<file path="config.mk">
export PLATFORM = asap7
export DESIGN_NAME = debug_dump_sequencer_flat
export DESIGN_NICKNAME = d
export VERILOG_FILES = /design/src/rtl/debug_dump_sequencer_if.sv /design/src/rtl/debug_dump_sequencer.sv /design/src/flat_wrapper.sv
export SDC_FILE = /design/constraint.sdc
export NUM_CORES = 1
export LEC_CHECK = 0
export BUFFER_PORTS_ARGS = -buffer_cell BUFx2_ASAP7_75t_R
export CAP_MARGIN = 10
export CORE_UTILIZATION = 28
export CORNER = BC
export DETAILED_ROUTE_END_ITERATION = 8
export SYNTH_ARGS = -nofsm -noshare
export SYNTH_HDL_FRONTEND = slang
export SYNTH_SLANG_ARGS = --single-unit
</file>
<file path="constraint.sdc">
# times in ps, capacitances in fF
create_clock -name i_clock -period 670 [get_ports i_clock]
set_input_delay 33.5 -clock i_clock [delete_from_list [all_inputs] [get_ports i_clock]]
set_output_delay 33.5 -clock i_clock [all_outputs]
set_load 0.5 [all_outputs]
</file>
<file path="src/rtl/debug_dump_sequencer_if.sv">
// Handshake/bus bundle between the debug dump sequencer, the debug command FSM,
// the register bank / data memory debug read ports and the UART transmitter.
interface debug_dump_sequencer_if #(
  parameter int NB_DATA    = 8,
  parameter int NB_ADDR    = 32,
  parameter int NB_ADDR_RB = 5,
  parameter int NB_ADDR_DM = 7
);
  logic                  i_start;
  logic [1:0]            i_mode;
  logic [NB_ADDR-1:0]    i_pc_value;
  logic [NB_ADDR-1:0]    i_br_data;
  logic [NB_DATA-1:0]    i_dm_data;
  logic                  i_tx_done;
  logic [NB_ADDR_RB-1:0] o_rb_addr;
  logic                  o_rb_read_enable;
  logic [NB_ADDR_DM-1:0] o_dm_addr;
  logic                  o_dm_read_enable;
  logic [NB_DATA-1:0]    o_tx_data;
  logic                  o_tx_start;
  logic                  o_busy;
  logic                  o_done;

  modport master (
    input  i_start, i_mode, i_pc_value, i_br_data, i_dm_data, i_tx_done,
    output o_rb_addr, o_rb_read_enable, o_dm_addr, o_dm_read_enable,
           o_tx_data, o_tx_start, o_busy, o_done
  );

  modport slave (
    output i_start, i_mode, i_pc_value, i_br_data, i_dm_data, i_tx_done,
    input  o_rb_addr, o_rb_read_enable, o_dm_addr, o_dm_read_enable,
           o_tx_data, o_tx_start, o_busy, o_done
  );
endinterface

</file>
<file path="src/rtl/debug_dump_sequencer.sv">
// Debug dump sequencer: streams the PC, the register bank and/or data memory
// to the UART transmitter, LSB first, one byte per TX handshake.
module debug_dump_sequencer #(
  parameter int NB_DATA     = 8,
  parameter int NB_ADDR     = 32,
  parameter int NB_ADDR_RB  = 5,
  parameter int N_REGS      = 32,
  parameter int NB_ADDR_DM  = 7,
  parameter int DM_DEPTH    = 128,
  parameter int BYTES_IN_32 = 4
) (
  input  logic                   i_clock,
  input  logic                   i_reset,
  debug_dump_sequencer_if.master dbg
);
  localparam int NB_CNT  = (NB_ADDR_DM > NB_ADDR_RB) ? NB_ADDR_DM : NB_ADDR_RB;
  localparam int NB_BYTE = (BYTES_IN_32 > 1) ? $clog2(BYTES_IN_32) : 1;
  localparam logic [NB_CNT-1:0]  LAST_REG  = NB_CNT'(N_REGS - 1);
  localparam logic [NB_CNT-1:0]  LAST_DM   = NB_CNT'(DM_DEPTH - 1);
  localparam logic [NB_BYTE-1:0] LAST_BYTE = NB_BYTE'(BYTES_IN_32 - 1);

  localparam logic [1:0] MODE_REGS = 2'd0;
  localparam logic [1:0] MODE_PC   = 2'd1;
  localparam logic [1:0] MODE_DM   = 2'd2;
  localparam logic [1:0] MODE_ALL  = 2'd3;

  typedef enum logic [1:0] {
    SEC_PC   = 2'd0,
    SEC_REGS = 2'd1,
    SEC_DM   = 2'd2
  } section_e;

  typedef enum logic [2:0] {
    ST_IDLE    = 3'd0,
    ST_FETCH   = 3'd1,
    ST_CAPTURE = 3'd2,
    ST_SEND    = 3'd3,
    ST_WAIT_TX = 3'd4,
    ST_DONE    = 3'd5
  } state_e;

  function automatic section_e first_section(input logic [1:0] mode);
    section_e sec;
    case (mode)
      MODE_REGS: sec = SEC_REGS;
      MODE_PC:   sec = SEC_PC;
      MODE_DM:   sec = SEC_DM;
      default:   sec = SEC_PC;
    endcase
    return sec;
  endfunction

  state_e              state_r, state_nxt_s;
  section_e            section_r, section_nxt_s, sec_next_s;
  logic [1:0]          mode_r, mode_nxt_s;
  logic [NB_ADDR-1:0]  pc_snap_r, pc_snap_nxt_s;
  logic [NB_ADDR-1:0]  shift_r, shift_nxt_s;
  logic [NB_CNT-1:0]   word_cnt_r, word_cnt_nxt_s;
  logic [NB_BYTE-1:0]  byte_cnt_r, byte_cnt_nxt_s;
  logic                byte_more_s, word_more_s, sec_more_s;

  logic [NB_ADDR_RB-1:0] rb_addr_r, rb_addr_nxt_s;
  logic [NB_ADDR_DM-1:0] dm_addr_r, dm_addr_nxt_s;
  logic [NB_DATA-1:0]    tx_data_r, tx_data_nxt_s;
  logic rb_re_r, rb_re_nxt_s, dm_re_r, dm_re_nxt_s;
  logic tx_start_r, tx_start_nxt_s, busy_r, busy_nxt_s, done_r, done_nxt_s;

  // Section bookkeeping: what is left in the current word, section and mode.
  always_comb begin
    byte_more_s = 1'b0;
    word_more_s = 1'b0;
    sec_more_s  = 1'b0;
    sec_next_s  = section_r;
    case (section_r)
      SEC_REGS: begin
        byte_more_s = (byte_cnt_r != LAST_BYTE);
        word_more_s = (word_cnt_r != LAST_REG);
      end
      SEC_DM: begin
        byte_more_s = 1'b0;
        word_more_s = (word_cnt_r != LAST_DM);
      end
      default: begin
        byte_more_s = (byte_cnt_r != LAST_BYTE);
        word_more_s = 1'b0;
      end
    endcase
    if (mode_r == MODE_ALL) begin
      case (section_r)
        SEC_PC: begin
          sec_more_s = 1'b1;
          sec_next_s = SEC_REGS;
        end
        SEC_REGS: begin
          sec_more_s = 1'b1;
          sec_next_s = SEC_DM;
        end
        default: begin
          sec_more_s = 1'b0;
          sec_next_s = section_r;
        end
      endcase
    end else begin
      sec_more_s = 1'b0;
      sec_next_s = section_r;
    end
  end

  // FSM state and datapath registers.
  always_ff @(posedge i_clock) begin
    if (i_reset) begin
      state_r    <= ST_IDLE;
      section_r  <= SEC_PC;
      mode_r     <= 2'd0;
      pc_snap_r  <= {NB_ADDR{1'b0}};
      shift_r    <= {NB_ADDR{1'b0}};
      word_cnt_r <= {NB_CNT{1'b0}};
      byte_cnt_r <= {NB_BYTE{1'b0}};
    end else begin
      state_r    <= state_nxt_s;
      section_r  <= section_nxt_s;
      mode_r     <= mode_nxt_s;
      pc_snap_r  <= pc_snap_nxt_s;
      shift_r    <= shift_nxt_s;
      word_cnt_r <= word_cnt_nxt_s;
      byte_cnt_r <= byte_cnt_nxt_s;
    end
  end

  // Next state plus the counter/shift-register updates that go with each transition.
  always_comb begin
    state_nxt_s    = state_r;
    section_nxt_s  = section_r;
    mode_nxt_s     = mode_r;
    pc_snap_nxt_s  = pc_snap_r;
    shift_nxt_s    = shift_r;
    word_cnt_nxt_s = word_cnt_r;
    byte_cnt_nxt_s = byte_cnt_r;
    case (state_r)
      ST_IDLE: begin
        if (dbg.i_start) begin
          mode_nxt_s     = dbg.i_mode;
          pc_snap_nxt_s  = dbg.i_pc_value;
          section_nxt_s  = first_section(dbg.i_mode);
          word_cnt_nxt_s = {NB_CNT{1'b0}};
          byte_cnt_nxt_s = {NB_BYTE{1'b0}};
          state_nxt_s    = ST_FETCH;
        end else begin
          state_nxt_s = ST_IDLE;
        end
      end
      ST_FETCH: state_nxt_s = ST_CAPTURE;
      ST_CAPTURE: begin
        case (section_r)
          SEC_REGS: shift_nxt_s = dbg.i_br_data;
          SEC_DM:   shift_nxt_s = {{(NB_ADDR - NB_DATA){1'b0}}, dbg.i_dm_data};
          default:  shift_nxt_s = pc_snap_r;
        endcase
        state_nxt_s = ST_SEND;
      end
      ST_SEND: state_nxt_s = ST_WAIT_TX;
      ST_WAIT_TX: begin
        if (!dbg.i_tx_done) begin
          state_nxt_s = ST_WAIT_TX;
        end else if (byte_more_s) begin
          shift_nxt_s    = shift_r >> NB_DATA;
          byte_cnt_nxt_s = byte_cnt_r + NB_BYTE'(1);
          state_nxt_s    = ST_SEND;
        end else if (word_more_s) begin
          word_cnt_nxt_s = word_cnt_r + NB_CNT'(1);
          byte_cnt_nxt_s = {NB_BYTE{1'b0}};
          state_nxt_s    = ST_FETCH;
        end else if (sec_more_s) begin
          section_nxt_s  = sec_next_s;
          word_cnt_nxt_s = {NB_CNT{1'b0}};
          byte_cnt_nxt_s = {NB_BYTE{1'b0}};
          state_nxt_s    = ST_FETCH;
        end else begin
          state_nxt_s = ST_DONE;
        end
      end
      ST_DONE: state_nxt_s = ST_IDLE;
      default: state_nxt_s = ST_IDLE;
    endcase
  end

  // Outputs are decoded from the upcoming state so they can be registered without lag.
  always_comb begin
    rb_addr_nxt_s  = rb_addr_r;
    dm_addr_nxt_s  = dm_addr_r;
    tx_data_nxt_s  = tx_data_r;
    rb_re_nxt_s    = 1'b0;
    dm_re_nxt_s    = 1'b0;
    tx_start_nxt_s = 1'b0;
    busy_nxt_s     = 1'b0;
    done_nxt_s     = 1'b0;
    case (state_nxt_s)
      ST_FETCH: begin
        busy_nxt_s = 1'b1;
        if (section_nxt_s == SEC_REGS) begin
          rb_addr_nxt_s = word_cnt_nxt_s[NB_ADDR_RB-1:0];
          rb_re_nxt_s   = 1'b1;
        end else if (section_nxt_s == SEC_DM) begin
          dm_addr_nxt_s = word_cnt_nxt_s[NB_ADDR_DM-1:0];
          dm_re_nxt_s   = 1'b1;
        end else begin
          rb_re_nxt_s = 1'b0;
          dm_re_nxt_s = 1'b0;
        end
      end
      ST_CAPTURE, ST_WAIT_TX: busy_nxt_s = 1'b1;
      ST_SEND: begin
        busy_nxt_s     = 1'b1;
        tx_start_nxt_s = 1'b1;
        tx_data_nxt_s  = shift_nxt_s[NB_DATA-1:0];
      end
      ST_DONE: done_nxt_s = 1'b1;
      default: busy_nxt_s = 1'b0;
    endcase
  end

  // Output registers.
  always_ff @(posedge i_clock) begin
    if (i_reset) begin
      rb_addr_r  <= {NB_ADDR_RB{1'b0}};
      dm_addr_r  <= {NB_ADDR_DM{1'b0}};
      tx_data_r  <= {NB_DATA{1'b0}};
      rb_re_r    <= 1'b0;
      dm_re_r    <= 1'b0;
      tx_start_r <= 1'b0;
      busy_r     <= 1'b0;
      done_r     <= 1'b0;
    end else begin
      rb_addr_r  <= rb_addr_nxt_s;
      dm_addr_r  <= dm_addr_nxt_s;
      tx_data_r  <= tx_data_nxt_s;
      rb_re_r    <= rb_re_nxt_s;
      dm_re_r    <= dm_re_nxt_s;
      tx_start_r <= tx_start_nxt_s;
      busy_r     <= busy_nxt_s;
      done_r     <= done_nxt_s;
    end
  end

  assign dbg.o_rb_addr        = rb_addr_r;
  assign dbg.o_rb_read_enable = rb_re_r;
  assign dbg.o_dm_addr        = dm_addr_r;
  assign dbg.o_dm_read_enable = dm_re_r;
  assign dbg.o_tx_data        = tx_data_r;
  assign dbg.o_tx_start       = tx_start_r;
  assign dbg.o_busy           = busy_r;
  assign dbg.o_done           = done_r;
endmodule

</file>
<file path="src/flat_wrapper.sv">
// flat-port wrapper written by rule: the top's interface ports become plain ports
module debug_dump_sequencer_flat 
#(
  parameter int NB_DATA     = 8,
  parameter int NB_ADDR     = 32,
  parameter int NB_ADDR_RB  = 5,
  parameter int N_REGS      = 32,
  parameter int NB_ADDR_DM  = 7,
  parameter int DM_DEPTH    = 128,
  parameter int BYTES_IN_32 = 4
)
  (i_clock, i_reset, dbg_i_start, dbg_i_mode, dbg_i_pc_value, dbg_i_br_data, dbg_i_dm_data, dbg_i_tx_done, dbg_o_rb_addr, dbg_o_rb_read_enable, dbg_o_dm_addr, dbg_o_dm_read_enable, dbg_o_tx_data, dbg_o_tx_start, dbg_o_busy, dbg_o_done);
  debug_dump_sequencer_if #(.NB_DATA(NB_DATA), .NB_ADDR(NB_ADDR), .NB_ADDR_RB(NB_ADDR_RB), .NB_ADDR_DM(NB_ADDR_DM)) dbg_i ();
  input  logic i_clock;
  input  logic i_reset;
  input wire logic [$bits(dbg_i.i_start)-1:0] dbg_i_start;
  input wire logic [$bits(dbg_i.i_mode)-1:0] dbg_i_mode;
  input wire logic [$bits(dbg_i.i_pc_value)-1:0] dbg_i_pc_value;
  input wire logic [$bits(dbg_i.i_br_data)-1:0] dbg_i_br_data;
  input wire logic [$bits(dbg_i.i_dm_data)-1:0] dbg_i_dm_data;
  input wire logic [$bits(dbg_i.i_tx_done)-1:0] dbg_i_tx_done;
  output wire logic [$bits(dbg_i.o_rb_addr)-1:0] dbg_o_rb_addr;
  output wire logic [$bits(dbg_i.o_rb_read_enable)-1:0] dbg_o_rb_read_enable;
  output wire logic [$bits(dbg_i.o_dm_addr)-1:0] dbg_o_dm_addr;
  output wire logic [$bits(dbg_i.o_dm_read_enable)-1:0] dbg_o_dm_read_enable;
  output wire logic [$bits(dbg_i.o_tx_data)-1:0] dbg_o_tx_data;
  output wire logic [$bits(dbg_i.o_tx_start)-1:0] dbg_o_tx_start;
  output wire logic [$bits(dbg_i.o_busy)-1:0] dbg_o_busy;
  output wire logic [$bits(dbg_i.o_done)-1:0] dbg_o_done;
  assign dbg_i.i_start = dbg_i_start;
  assign dbg_i.i_mode = dbg_i_mode;
  assign dbg_i.i_pc_value = dbg_i_pc_value;
  assign dbg_i.i_br_data = dbg_i_br_data;
  assign dbg_i.i_dm_data = dbg_i_dm_data;
  assign dbg_i.i_tx_done = dbg_i_tx_done;
  assign dbg_o_rb_addr = dbg_i.o_rb_addr;
  assign dbg_o_rb_read_enable = dbg_i.o_rb_read_enable;
  assign dbg_o_dm_addr = dbg_i.o_dm_addr;
  assign dbg_o_dm_read_enable = dbg_i.o_dm_read_enable;
  assign dbg_o_tx_data = dbg_i.o_tx_data;
  assign dbg_o_tx_start = dbg_i.o_tx_start;
  assign dbg_o_busy = dbg_i.o_busy;
  assign dbg_o_done = dbg_i.o_done;
  debug_dump_sequencer #(.NB_DATA(NB_DATA), .NB_ADDR(NB_ADDR), .NB_ADDR_RB(NB_ADDR_RB), .N_REGS(N_REGS), .NB_ADDR_DM(NB_ADDR_DM), .DM_DEPTH(DM_DEPTH), .BYTES_IN_32(BYTES_IN_32)) u_core (.i_clock(i_clock), .i_reset(i_reset), .dbg(dbg_i));
endmodule
</file>
==> results.md, run 1 <==
Logic synthesis:
- The net count after synthesis is 640.
- The post-synthesis register bit count is 98.
- The sequential element share of the synthesized area is 38.1%.
- After synthesis, the cell types taking the most area are DFFHQNx1, OA211x2, AOI22x1, NOR2x1, OA22x2.
- The synthesized design spends more area on one cell type than any other, namely DFFHQNx1.
- The synthesized netlist occupies a cell area of 74.9 sq um.
- The share of synthesized area in the top cell type comes to between 30% and 40%.
- After technology mapping, the gate count stands at approximately 560.
- For this run, the number of Yosys warnings is 1.
- The post-synthesis average cell area is approximately 0.13 sq um.
- The distinct cell type count after synthesis is 34.

Power:
- Per report_power, the sequential group accounts for 44.3% of the total.
- Of the total power, the share spent switching nets is 35.0%.
- The peak supply drop is a little over 2000 uV.
- The power dissipated by switching net loads is 0.220 mW.
- The leakage power is 53.0 nW.
- The design draws 0.629 mW.
- The proportion of power drawn by combinational gates is between 30% and 40%.
- The ratio of total power to cell area is 7370 nW/um^2.
- The internal portion of the total power is 0.409 mW.
- The clock network burns 22.0% of the power.

Cells and area:
- Cells with a size suffix above 1 make up 47.1% of the layout.
- The area occupied by registers is 28.6 sq um.
- With fillers left out, the area of the finished cells amounts to ~85 sq um.
- The filler cell count is 1267.
- The area of combinational cells with multiple inputs is 40.0 sq um.
- For this run, the post-layout net count is 721.
- The relative area change from synthesis to final layout is 13.9%.
- The number of antenna cells inserted is 0.
- Cells fill 32.3% of the core in the end.

Detailed routing:
- The routed wire length per instance is 2.26 microns.
- The total wirelength of the detailed-routed design is 1740 microns.
- The count of nets left with antenna violations once routing finished came out at 0.
- The detailed router's first-iteration violation count is 139.
- The first TritonRoute pass finished after 3 iterations.
- Using the TritonRoute via totals, the vias-per-cell ratio works out to 6.94.
- Detailed routing inserted a total of 5332 vias.
- The post-route DRC violation count is 0.

Clock network:
- The total setup buffers inserted after CTS is 0.
- The number of hold buffers added after cts is 9.
- The clock sink count is 98.
- The clock edge transition at the registers on the reported setup and hold paths is around 24 ps.
- Clock tree synthesis selected as its root buffer the cell BUFx4.
- The number of clock buffers added by TritonCTS is 9.
- TritonCTS built the clock tree.
- The count of H-tree levels built during CTS is 3.
- The clock network latency to the later pin of the worst-skew pair is 51 ps.
- Gates resized during post-CTS repair numbered 0.
- The largest buffer count on any clock path is 2.

Placement:
- In this run the cell area measured after placement is 82.7 sq um.
- The detailed-placement wirelength estimate is ~1200 microns.
- The worst setup slack before clock tree synthesis is 285 ps.
- Buffers placed on the I/O ports in this run total 102.
- Routability-driven placement finished with a final weighted congestion of 0.553.

STA:
- The tightest slew margin relative to the limit is 33.8%.
- The slew at the pin closest to its max-slew limit is 212 ps.
- The worst path in the final design needs a cycle of 393 ps, including I/O delays and setup.
- In the finished design, the share of the clock period the worst path needs comes to 58.7%.
- The clock tree skew after final layout is 4.34 ps.
- The final critical-path setup slack is between 200 and 300 ps.
- The total negative setup slack is 0 ps.
- The count of final setup violators is 0.
- The final hold violation count was 0.
- The peak clock frequency supported by timing is ~2500 MHz.
- Setup repair after global routing left no endpoint under its margin.
- The max-slew violation count is 0.

Job:
- Across the run, the number of max-cap violations was 0.

Floorplan:
- After floorplanning, the core was divided into 60 placement rows.
- The core region is 264 sq um.
- The starting utilization of the core area is ~28%.
- The width of the chip is 18.4 microns.
- The die area is 337 sq um.
- The die is 18.4 microns tall.
- 103 I/O pins were placed.

Setup path:
- The worst path arrival time is 435 ps.
- The flop-to-flop setup slack is roughly 280 ps.
- The worst setup path is launched from a register.
- STA classifies the critical path endpoint as a register.
- The depth of the most critical reg-to-reg path is 6.
- The endpoint identified for the worst register-to-register timing path is u_core.dbg.o_tx_data[7].
- The critical register-to-register path startpoint is u_core.section_r[0].
- The setup path with the least slack is of type reg2reg.
- The largest fanout on the critical path is 29.
- At the worst endpoint, the required time is 712 ps.

Global routing:
- The first global-routing pass estimated 2680 microns of wire.
- The pin count of the biggest net entering global routing is 51.
- The via count of the first global-routing pass came to ~5100.
- The total routing usage reported by global routing is 6.24%.
- The total grt overflow is 0.

Worst hold path:
- Counting instances, the worst hold path has a depth of 2.
- The path with the worst hold slack has its endpoint at u_core.mode_r[0].
- The path class of the lowest-slack min-delay path is in2reg.
- The worst hold path startpoint is dbg_i_mode[0].

Run status:
- The flow ran to the end, and the final reports show no timing, DRC or antenna violations.
cells in the final DEF (no fill, tap or decap), types with 2 or more instances in the layout:
cell type  netlist  layout
OR5x1            3       3
XOR2x2           2       2
OA21x2          28      28
OAI22x1          8       8
AOI21x1         10      10
OA31x2           6       6
AOI22x1         26      26
BUFx4            0       9
AND2x2          34      34
AO211x2          2       2
NAND2x1         26      26
AOI221x1         7       7
NOR2x1          40      40
AO21x1          14      14
BUFx3            4       3
OR3x1           13      13
INVx1           65      65
BUFx2           37     111
AND3x1          11      11
DFFHQNx1        98      98
AOI211x1         5       5
AO32x1           6       6
OAI21x1          3       3
AND4x1           3       3
INVx3            0       2
INVx8            0       2
OA22x2          24      24
AO221x1          3       3
OR2x2           25      25
OR4x1            2       2
OA211x2         49      49
power groups by stage:
| stage | logic [mW] | registers (mW) | clock network (mW) |
|---|---|---|---|
| after floorplan | 0.185 | 0.285 | 0 |
| after global placement | 0.211 | 0.288 | 0 |
| after detailed placement | 0.210 | 0.288 | 0 |
| final | 0.212 | 0.279 | 0.139 |
| after global routing | 0.223 | 0.280 | 0.148 |
| after CTS | 0.212 | 0.279 | 0.141 |
worst max path at each step:
stage                                   start                 endpoint  slack (ps)  depth (start not counted)
final                     u_core.section_r[0]  u_core.dbg.o_tx_data[7]         277                          6
after CTS                 u_core.section_r[0]  u_core.dbg.o_tx_data[7]         285                          6
after global routing      u_core.section_r[0]        u_core.shift_r[7]         261                          6
after global placement    u_core.section_r[0]  u_core.dbg.o_tx_data[7]         290                          6
after floorplan           u_core.section_r[0]  u_core.dbg.o_dm_addr[0]         430                          9
after detailed placement  u_core.section_r[0]  u_core.dbg.o_tx_data[7]         285                          6
registers in the layout, indices dropped and copies added (netlist names):
| signal | flops |
|---|---|
| u_core.dbg.o_dm_addr | 7 |
| u_core.dbg.o_dm_read_enable | 1 |
| u_core.state_r | 3 |
| u_core.shift_r | 25 |
| u_core.dbg.o_rb_read_enable | 1 |
| u_core.byte_cnt_r | 2 |
| u_core.mode_r | 2 |
| u_core.dbg.o_tx_data | 8 |
| u_core.section_r | 2 |
| u_core.word_cnt_r | 7 |
| u_core.dbg.o_busy | 1 |
| u_core.pc_snap_r | 32 |
| u_core.dbg.o_rb_addr | 5 |
| u_core.dbg.o_done | 1 |
| u_core.dbg.o_tx_start | 1 |
through the flow:
step | instances | hold slack [ps]
floorplan | 562 | 39.1
global placement | 743 | 40.6
detailed placement | 743 | 40.7
CTS | 768 | 1.23
global route | 768 | 0.285
finish | 768 | 3.10
logic make-up (layout without fill, tap and decap cells):
kind of cell	after synthesis	after routing	share of synthesized area, %
DFF	98	98	38.1
buffers and inverters	109	195	8.44
and+or+nand+nor	159	159	18.9
AOI/OAI and AO/OA	193	193	33.9
xor gates and xnor gates	3	3	0.642
Yosys cell counts (all sizes together):
| cell | count |
|---|---|
| AND2 | 34 |
| BUF | 44 |
| AOI221 | 7 |
| XOR2 | 2 |
| OAI22 | 8 |
| OR5 | 3 |
| OR2 | 25 |
| AND3 | 11 |
| NAND2 | 27 |
| XNOR2 | 1 |
| OA21 | 28 |
| NOR2 | 40 |
| OR4 | 2 |
| DFFHQN | 98 |
| OAI21 | 3 |
| AO32 | 6 |
| AOI21 | 10 |
| OA222 | 1 |
| AO31 | 1 |
| AO211 | 2 |
| AO221 | 3 |
| AOI211 | 5 |
| AOI22 | 26 |
| INV | 65 |
| OR3 | 13 |
| OA22 | 24 |
| OA31 | 6 |
| OA211 | 49 |
| AND4 | 4 |
| AO21 | 14 |
worst max-delay path: stages (launching register included):
cell and delay, ps:
DFFHQNx1 62, INVx1 38, OA22x2 37, NAND2x1 73
NAND2x1 85, OA222x2 59, AOI211x1 11
layer usage:
layer,vias to the layer above,wire [microns],track usage [%]
M1,2136,-,-
M2,2873,761,15.2
M3,255,791,11.6
M4,68,116,1.65
M5,0,67,2.22
M6,0,0,0
M7,-,0,0
cell type report:
cell class | instances | area share, %
repair buffers | 114 | 9.79
multi-input cells | 355 | 46.9
flip-flops and latches | 98 | 33.5
clock inverters | 6 | 1.03
clock buffers | 10 | 1.35
inverters | 65 | 3.33
well taps | 120 | 4.10
(Power assumes the default switching activity.)
==> run 2, diff against run 1 <==
==> constraint.sdc (replaced) <==
# times in ps, capacitances in fF
create_clock -name i_clock -period 330 [get_ports i_clock]
set_input_delay 16.5 -clock i_clock [delete_from_list [all_inputs] [get_ports i_clock]]
set_output_delay 16.5 -clock i_clock [all_outputs]
set_load 0.5 [all_outputs]
==> run 2 against run 1 <==
  * Sequential share of layout area decreased by 2.3 points
  * Worst hold slack got worse by 1.3 ps
  * Utilization grew 2.3 points
  * Via count increased by 6.3%
  * Global-route usage grew 0.23 points
  * Clock power is 95% higher
==> results.md, run 2 (synthesis gave the netlist of run 1 again) <==
Floorplan:
- The overall die height is 18.4 microns (unchanged).
- The starting utilization of the core area is 28.4% (unchanged).
- The die area is 337 sq um (unchanged).
- The area inside the core boundary came to 264 sq um (unchanged).
- The number of standard-cell rows in the floorplan was 60 (unchanged).
- The width of the chip is 18.4 microns (unchanged).
- The number of primary I/O pins is 103 (unchanged).

Cells and area:
- The fraction of final layout cells sized beyond drive strength 1 is 52.6% (was 47.1%).
- The number of antenna cells inserted is 0 (unchanged).
- The count of nets after finishing came to 797 (was 721).
- The register containing the most flip-flops in the final layout is u_core.pc_snap_r (unchanged).
- Top library cells by usage in the layout, fill and taps aside: BUFx2, DFFHQNx1, INVx1 (unchanged).
- The relative area change from synthesis to final layout is 22.1% (was 13.9%).
- The final standard cell utilization of the core came to 34.6% (was 32.3%).
- The most common cell after layout, fill and taps aside is BUFx2 (unchanged).
- The flip-flop count of the largest register after layout came to 32 (unchanged).

Clock network:
- The largest buffer count on any clock path is 2 (unchanged).
- The CTS tree is done (unchanged).
- The clock network latency to the later pin of the worst-skew pair is 52 ps (was 51 ps).
- The count of H-tree levels built during CTS came to 3 (unchanged).
- The root buffer cell is BUFx4 (unchanged).
- The total setup buffers inserted after CTS was 0 (unchanged).
- The clock edge transition at the registers on the reported setup and hold paths is 24 ps (about the same).
- The clock sink count came to 98 (unchanged).
- The post-cts repair resize count was 0 (unchanged).
- The CTS buffer count is 9 (unchanged).

Setup path:
- The critical path launch point type is a register (unchanged).
- The endpoint required time on the critical path came to 373 ps (was 712 ps).
- The end of the worst register-to-register path is u_core.dbg.o_dm_addr[3] (was u_core.dbg.o_tx_data[7]).
- The critical path endpoint category was a register (unchanged).
- The flop-to-flop setup slack was 32 ps (was 277 ps).
- The depth of the most critical reg-to-reg path is 6 (unchanged).
- The startpoint-to-endpoint class of the critical path is reg2reg (unchanged).
- The critical register-to-register path startpoint is u_core.section_r[0] (unchanged).
- The largest fanout on the critical path is 15 (was 29).
- The worst path arrival time is 341 ps (was 435 ps).

Global routing:
- The total routing usage reported by global routing is 6.47% (was 6.24%).
- The pin count of the biggest net entering global routing came to 49 (was 51).
- The first-pass GRT wire length was 2770 microns (was 2680 microns).
- The via count of the first global-routing pass is 5412 (was 5065).
- The total grt overflow is 0 (unchanged).

Power:
- The ratio of total power to cell area is 14200 nW/um^2 (was 7370 nW/um^2).
- The leakage power is 56.8 nW (was 53.0 nW).
- The peak supply drop was 4150 uV (was 2020 uV).

Run status:
- Outcome: completed (unchanged).

Worst hold path:
- The path class of the lowest-slack min-delay path is in2reg (unchanged).
- The worst hold path startpoint is dbg_i_br_data[14] (was dbg_i_mode[0]).
- The depth of the worst hold-timing path came to 5 (was 2).
- The destination of the worst hold path is u_core.shift_r[14] (was u_core.mode_r[0]).

Detailed routing:
- The per-cell via count in the routed design is 6.71 (was 6.94).
- The total wirelength of the detailed-routed design was 1810 microns (was 1740 microns).
- The iteration count of the initial detailed-routing pass was 4 (was 3).
- The number of nets still failing antenna checks after routing is 0 (unchanged).
- The total number of vias is 5666 (was 5332).
- The post-route DRC violation count is 0 (unchanged).
- The detailed router's first-iteration violation count was 88 (was 139).
- The routed wire length per instance is 2.14 microns (was 2.26 microns).

Placement:
- The number of port buffers was 102 (unchanged).
- The weighted congestion at the end of routability-driven global placement came to 0.551 (was 0.553).
- The detailed-placement wirelength estimate came to 1250 microns (was 1220 microns).

STA:
- The final hold violation count was 0 (unchanged).
- Setup repair after global routing missed its margin: no (unchanged).
- The clock tree skew after final layout is 4.51 ps (was 4.34 ps).
- The slew at the pin closest to its max-slew limit is 138 ps (was 212 ps).
- The count of final setup violators is 0 (unchanged).
- The max-slew violation count is 0 (unchanged).
- The final critical delay including setup and external delays is 298 ps (was 393 ps).
- The tightest slew margin relative to the limit was 56.9% (was 33.8%).
- The total negative setup slack is 0 ps (unchanged).
- The post-route clock period utilization is 90.2% (was 58.7%).
- The peak clock frequency supported by timing was 3360 MHz (was 2540 MHz).

Job:
- The count of maximum capacitance violations came to 0 (unchanged).
[run 2: report_power, final]
group          switching, mW  total (mW)  internal [mW]
clock network          0.181       0.271         0.0904
registers             0.0294       0.564          0.535
logic                  0.247       0.462          0.215
[run 2: critical path: stages, from the launching register on]
cell      delay (ps)
DFFHQNx1          60
INVx1             42
OAI22x1           35
AND4x1            25
AO32x1            54
NAND2x1           40
OA211x2           28
[run 2: final cells by class]
| class | instances | area (sq um) |
|---|---|---|
| multi-input cells | 355 | 40.0 |
| inverters | 65 | 2.84 |
| fillers | 1253 | 173 |
| clock inverters | 6 | 1.46 |
| clock buffers | 10 | 1.04 |
| flip-flops and latches | 98 | 28.6 |
| well taps | 120 | 3.50 |
| repair buffers | 190 | 14.1 |
[run 2: timing repair]
action / CTS / global route
setup endpoints to repair: 0 / 0
endpoints found under the hold margin: 58 / 2
hold buffers: 74 / 2
[run 2: metrics by stage]
step	setup WS, ps	instances	area [sq um]	hold WS [ps]	total power [mW]
after floorplan	89.7	562	74.9	27.1	0.953
after global placement	40.5	752	83.5	39.1	1.02
after detailed placement	34.8	752	83.5	39.2	1.02
after CTS	37.1	842	91.4	0.0320	1.31
after global routing	21.9	844	91.5	0.171	1.35
final	32.4	844	91.5	1.75	1.30
[run 2: per-layer routing]
metal,global-route usage (%),vias up,wire length (microns)
M7,0,-,0
M6,0,0,0
M5,2.34,0,71
M4,1.65,71,106
M3,12.3,255,843
M2,15.4,3052,788
M1,-,2288,-
[run 2: worst max-delay path by stage]
stage	endpoint	from	depth (start not counted)	slack (ps)
2_1_floorplan	u_core.dbg.o_dm_addr[0]	u_core.section_r[0]	9	90
4_1_cts	u_core.dbg.o_dm_addr[3]	u_core.section_r[0]	6	37
5_1_grt	u_core.dbg.o_dm_addr[3]	u_core.section_r[0]	6	22
3_5_place_dp	u_core.dbg.o_dm_addr[3]	u_core.section_r[0]	6	35
6_report	u_core.dbg.o_dm_addr[3]	u_core.section_r[0]	6	32
3_3_place_gp	u_core.dbg.o_dm_addr[0]	u_core.section_r[0]	6	41
==> run 3, diff against run 2 <==
--- a/config.mk
+++ b/config.mk
@@ -9,7 +9,9 @@
 export CAP_MARGIN = 10
 export CORE_UTILIZATION = 28
 export CORNER = BC
+export CTS_CLUSTER_SIZE = 25
 export DETAILED_ROUTE_END_ITERATION = 8
+export RECOVER_POWER = 25
 export SYNTH_ARGS = -nofsm -noshare
 export SYNTH_HDL_FRONTEND = slang
 export SYNTH_SLANG_ARGS = --single-unit
==> run 3 against run 2 <==
  * Total power barely moved
  * Critical path depth did not move
  * Global-route usage did not move
  * Non-clock buffer count did not move
  * Cell count did not move
  * Utilization barely moved
  * Die area did not move
  * Register-to-register slack barely moved
  * Combinational power barely moved
  * Cell area barely moved
  * First-iteration DRC count rose by 1.1%
  * Clock power barely moved
  * Critical path type unchanged
  * Critical endpoint unchanged
  * Largest cell class unchanged
==> results.md, run 3 (synthesis gave the netlist of run 1 again) <==
Detailed routing:
- The total number of vias is 5662 (was 5666).
- The per-cell via count in the routed design is 6.71 (about the same).
- The number of nets still failing antenna checks after routing is 0 (unchanged).
- The routed wire length per instance is 2.14 microns (about the same).
- The iteration count of the initial detailed-routing pass is 4 (unchanged).
- The total wirelength of the detailed-routed design was 1810 microns (about the same).
- The detailed router's first-iteration violation count is 89 (was 88).
- The post-route DRC violation count is 0 (unchanged).

STA:
- The clock tree skew after final layout was 4.51 ps (about the same).
- The post-route clock period utilization came to 90.1% (was 90.2%).
- The final critical delay including setup and external delays is 297 ps (was 298 ps).
- The total negative setup slack is 0 ps (unchanged).
- The slew at the pin closest to its max-slew limit is 145 ps (was 138 ps).
- The peak clock frequency supported by timing is 3360 MHz (about the same).
- The final critical-path setup slack came to 32.5 ps (was 32.4 ps).
- The tightest slew margin relative to the limit is 54.7% (was 56.9%).
- The count of final setup violators is 0 (unchanged).
- Setup repair after global routing missed its margin: no (unchanged).
- The max-slew violation count is 0 (unchanged).
- The final hold violation count is 0 (unchanged).
- The smallest hold slack is 1.74 ps (was 1.75 ps).

Setup path:
- The family with the most delay on the worst path is compound AO/OA/AOI/OAI gates (unchanged).
- The critical path endpoint category is a register (unchanged).
- The endpoint required time on the critical path was 373 ps (about the same).
- The largest fanout on the critical path is 15 (unchanged).
- The maximum cell stage delay along the critical path was 60 ps (about the same).
- The critical path launch point type was a register (unchanged).
- Cell-by-cell trace of the critical path: INVx1 -> OAI22x1 -> AND4x1 -> AO32x1 -> NAND2x1 -> OA211x2 (unchanged).
- The library cell contributing the largest single delay on the critical path is DFFHQNx1 (unchanged).
- The worst path arrival time came to 340 ps (was 341 ps).
- The startpoint-to-endpoint class of the critical path is reg2reg (unchanged).
- The number of buffers and inverters on the critical path is 1 (unchanged).

Placement:
- The weighted congestion at the end of routability-driven global placement is 0.551 (unchanged).
- The worst setup slack before clock tree synthesis was 34.8 ps (unchanged).
- The number of port buffers is 102 (unchanged).
- The detailed-placement wirelength estimate is 1250 microns (unchanged).
- The standard cell area after detailed placement is 83.5 sq um (unchanged).

Clock network:
- The post-cts repair resize count is 0 (unchanged).
- The CTS buffer count came to 9 (unchanged).
- The largest buffer count on any clock path is 2 (unchanged).
- The CTS tree is done (unchanged).
- The clock edge transition at the registers on the reported setup and hold paths is 24 ps (about the same).
- The clock network latency to the later pin of the worst-skew pair is 52 ps (about the same).
- The root buffer cell is BUFx4 (unchanged).
- The count of H-tree levels built during CTS is 3 (unchanged).
- The clock sink count is 98 (unchanged).

Run status:
- Outcome: completed (unchanged).

Cells and area:
- The count of nets after finishing is 797 (unchanged).
- The fraction of final layout cells sized beyond drive strength 1 is 52.6% (unchanged).
- The most common cell after layout, fill and taps aside was BUFx2 (unchanged).
- The number of antenna cells inserted is 0 (unchanged).
- The register containing the most flip-flops in the final layout is u_core.pc_snap_r (unchanged).
- The area of combinational cells with multiple inputs is 40.0 sq um (unchanged).
- The flip-flop count of the largest register after layout was 32 (unchanged).
- The area of all placed cells without fillers came to 91.5 sq um (about the same).
- The relative area change from synthesis to final layout is 22.1% (about the same).
- The filler cell count came to 1255 (was 1253).
- Top library cells by usage in the layout, fill and taps aside: BUFx2, DFFHQNx1, INVx1 (unchanged).
- The area occupied by registers is 28.6 sq um (unchanged).

Global routing:
- The pin count of the biggest net entering global routing came to 49 (unchanged).
- The total routing usage reported by global routing was 6.47% (unchanged).
- The first-pass GRT wire length is 2770 microns (unchanged).
- The via count of the first global-routing pass is 5412 (unchanged).
- The total grt overflow is 0 (unchanged).

Floorplan:
- The number of primary I/O pins is 103 (unchanged).
- The overall die height is 18.4 microns (unchanged).
- The area inside the core boundary is 264 sq um (unchanged).
- The die area is 337 sq um (unchanged).
- The width of the chip is 18.4 microns (unchanged).
- The starting utilization of the core area was 28.4% (unchanged).
- The number of standard-cell rows in the floorplan is 60 (unchanged).

Power:
- The fraction of power consumed by the clock network is 20.9% (about the same).
- The sequential power share was 43.5% (about the same).
- The leakage power is 56.8 nW (about the same).
- The share of total power consumed by net switching came to 35.2% (about the same).
- The internal power of the cells is 0.842 mW (was 0.841 mW).
- The ratio of total power to cell area is 14200 nW/um^2 (about the same).
- The peak supply drop is 4150 uV (about the same).
- The proportion of power drawn by combinational gates is 35.7% (was 35.6%).
- The power dissipated by switching net loads was 0.457 mW (about the same).

Worst hold path:
- The path class of the lowest-slack min-delay path is in2reg (unchanged).

Job:
- The count of maximum capacitance violations was 0 (unchanged).
==> run 3: changes by cell type in the layout (fill, tap and decap cells not counted) <==
cell   previous run  this run
BUFx3            11         9
BUFx2           178       180
==> run 3: power by group through the flow <==
| stage | registers (mW) | clock network [mW] | logic [mW] |
|---|---|---|---|
| after floorplan | 0.578 | 0 | 0.375 |
| after global placement | 0.583 | 0 | 0.438 |
| after detailed placement | 0.583 | 0 | 0.438 |
| after CTS | 0.565 | 0.278 | 0.464 |
| after global routing | 0.568 | 0.291 | 0.488 |
| final | 0.564 | 0.271 | 0.463 |
==> run 3: timing repair <==
item | in CTS | in global routing
hold buffers | 74 | 2
setup buffers | 0 | 0
endpoints found under the hold margin | 58 | 2
==> run 3: stage by stage <==
step	total power [mW]	util [%]	instances
finish	1.30	34.6	844
global placement	1.02	31.6	752
global route	1.35	34.6	844
CTS	1.31	34.6	842
detailed placement	1.02	31.6	752
floorplan	0.953	-	562
==> run 3: final cells by class <==
class                           count  area share [%]
Inverter                           65            3.11
Sequential cell                    98            31.2
Timing Repair Buffer              190            15.4
Tap cell                          120            3.82
Clock inverter                      6            1.59
Clock buffer                       10            1.13
Multi-Input combinational cell    355            43.8
==> run 3: routing by layer <==
layer / vias to the layer above / GRT usage (%) / wire length, microns
M4: 71 / 1.65 / 104
M6: 0 / 0 / 0
M5: 0 / 2.34 / 71
M7: - / 0 / 0
M3: 253 / 12.3 / 842
M2: 3050 / 15.4 / 789
M1: 2288 / - / -
==> run 3: tightest hold or removal path, cell delays in order <==
cell     delay [ps]
BUFx2            11
AOI22x1           7
OA22x2           14
OA21x2           13
NOR2x1            6
==> run 3: final timing paths <==
kind | slack (ps) | from | endpoint | depth (start not counted)
worst max register to register | 33 | u_core.section_r[0] | u_core.dbg.o_dm_addr[3] | 6
worst min register to register | 41 | u_core.dbg.o_dm_addr[4] | u_core.dbg.o_dm_addr[4] | 1
worst min-delay path | 2 | dbg_i_br_data[14] | u_core.shift_r[14] | 5
worst max-delay path | 33 | u_core.section_r[0] | u_core.dbg.o_dm_addr[3] | 6
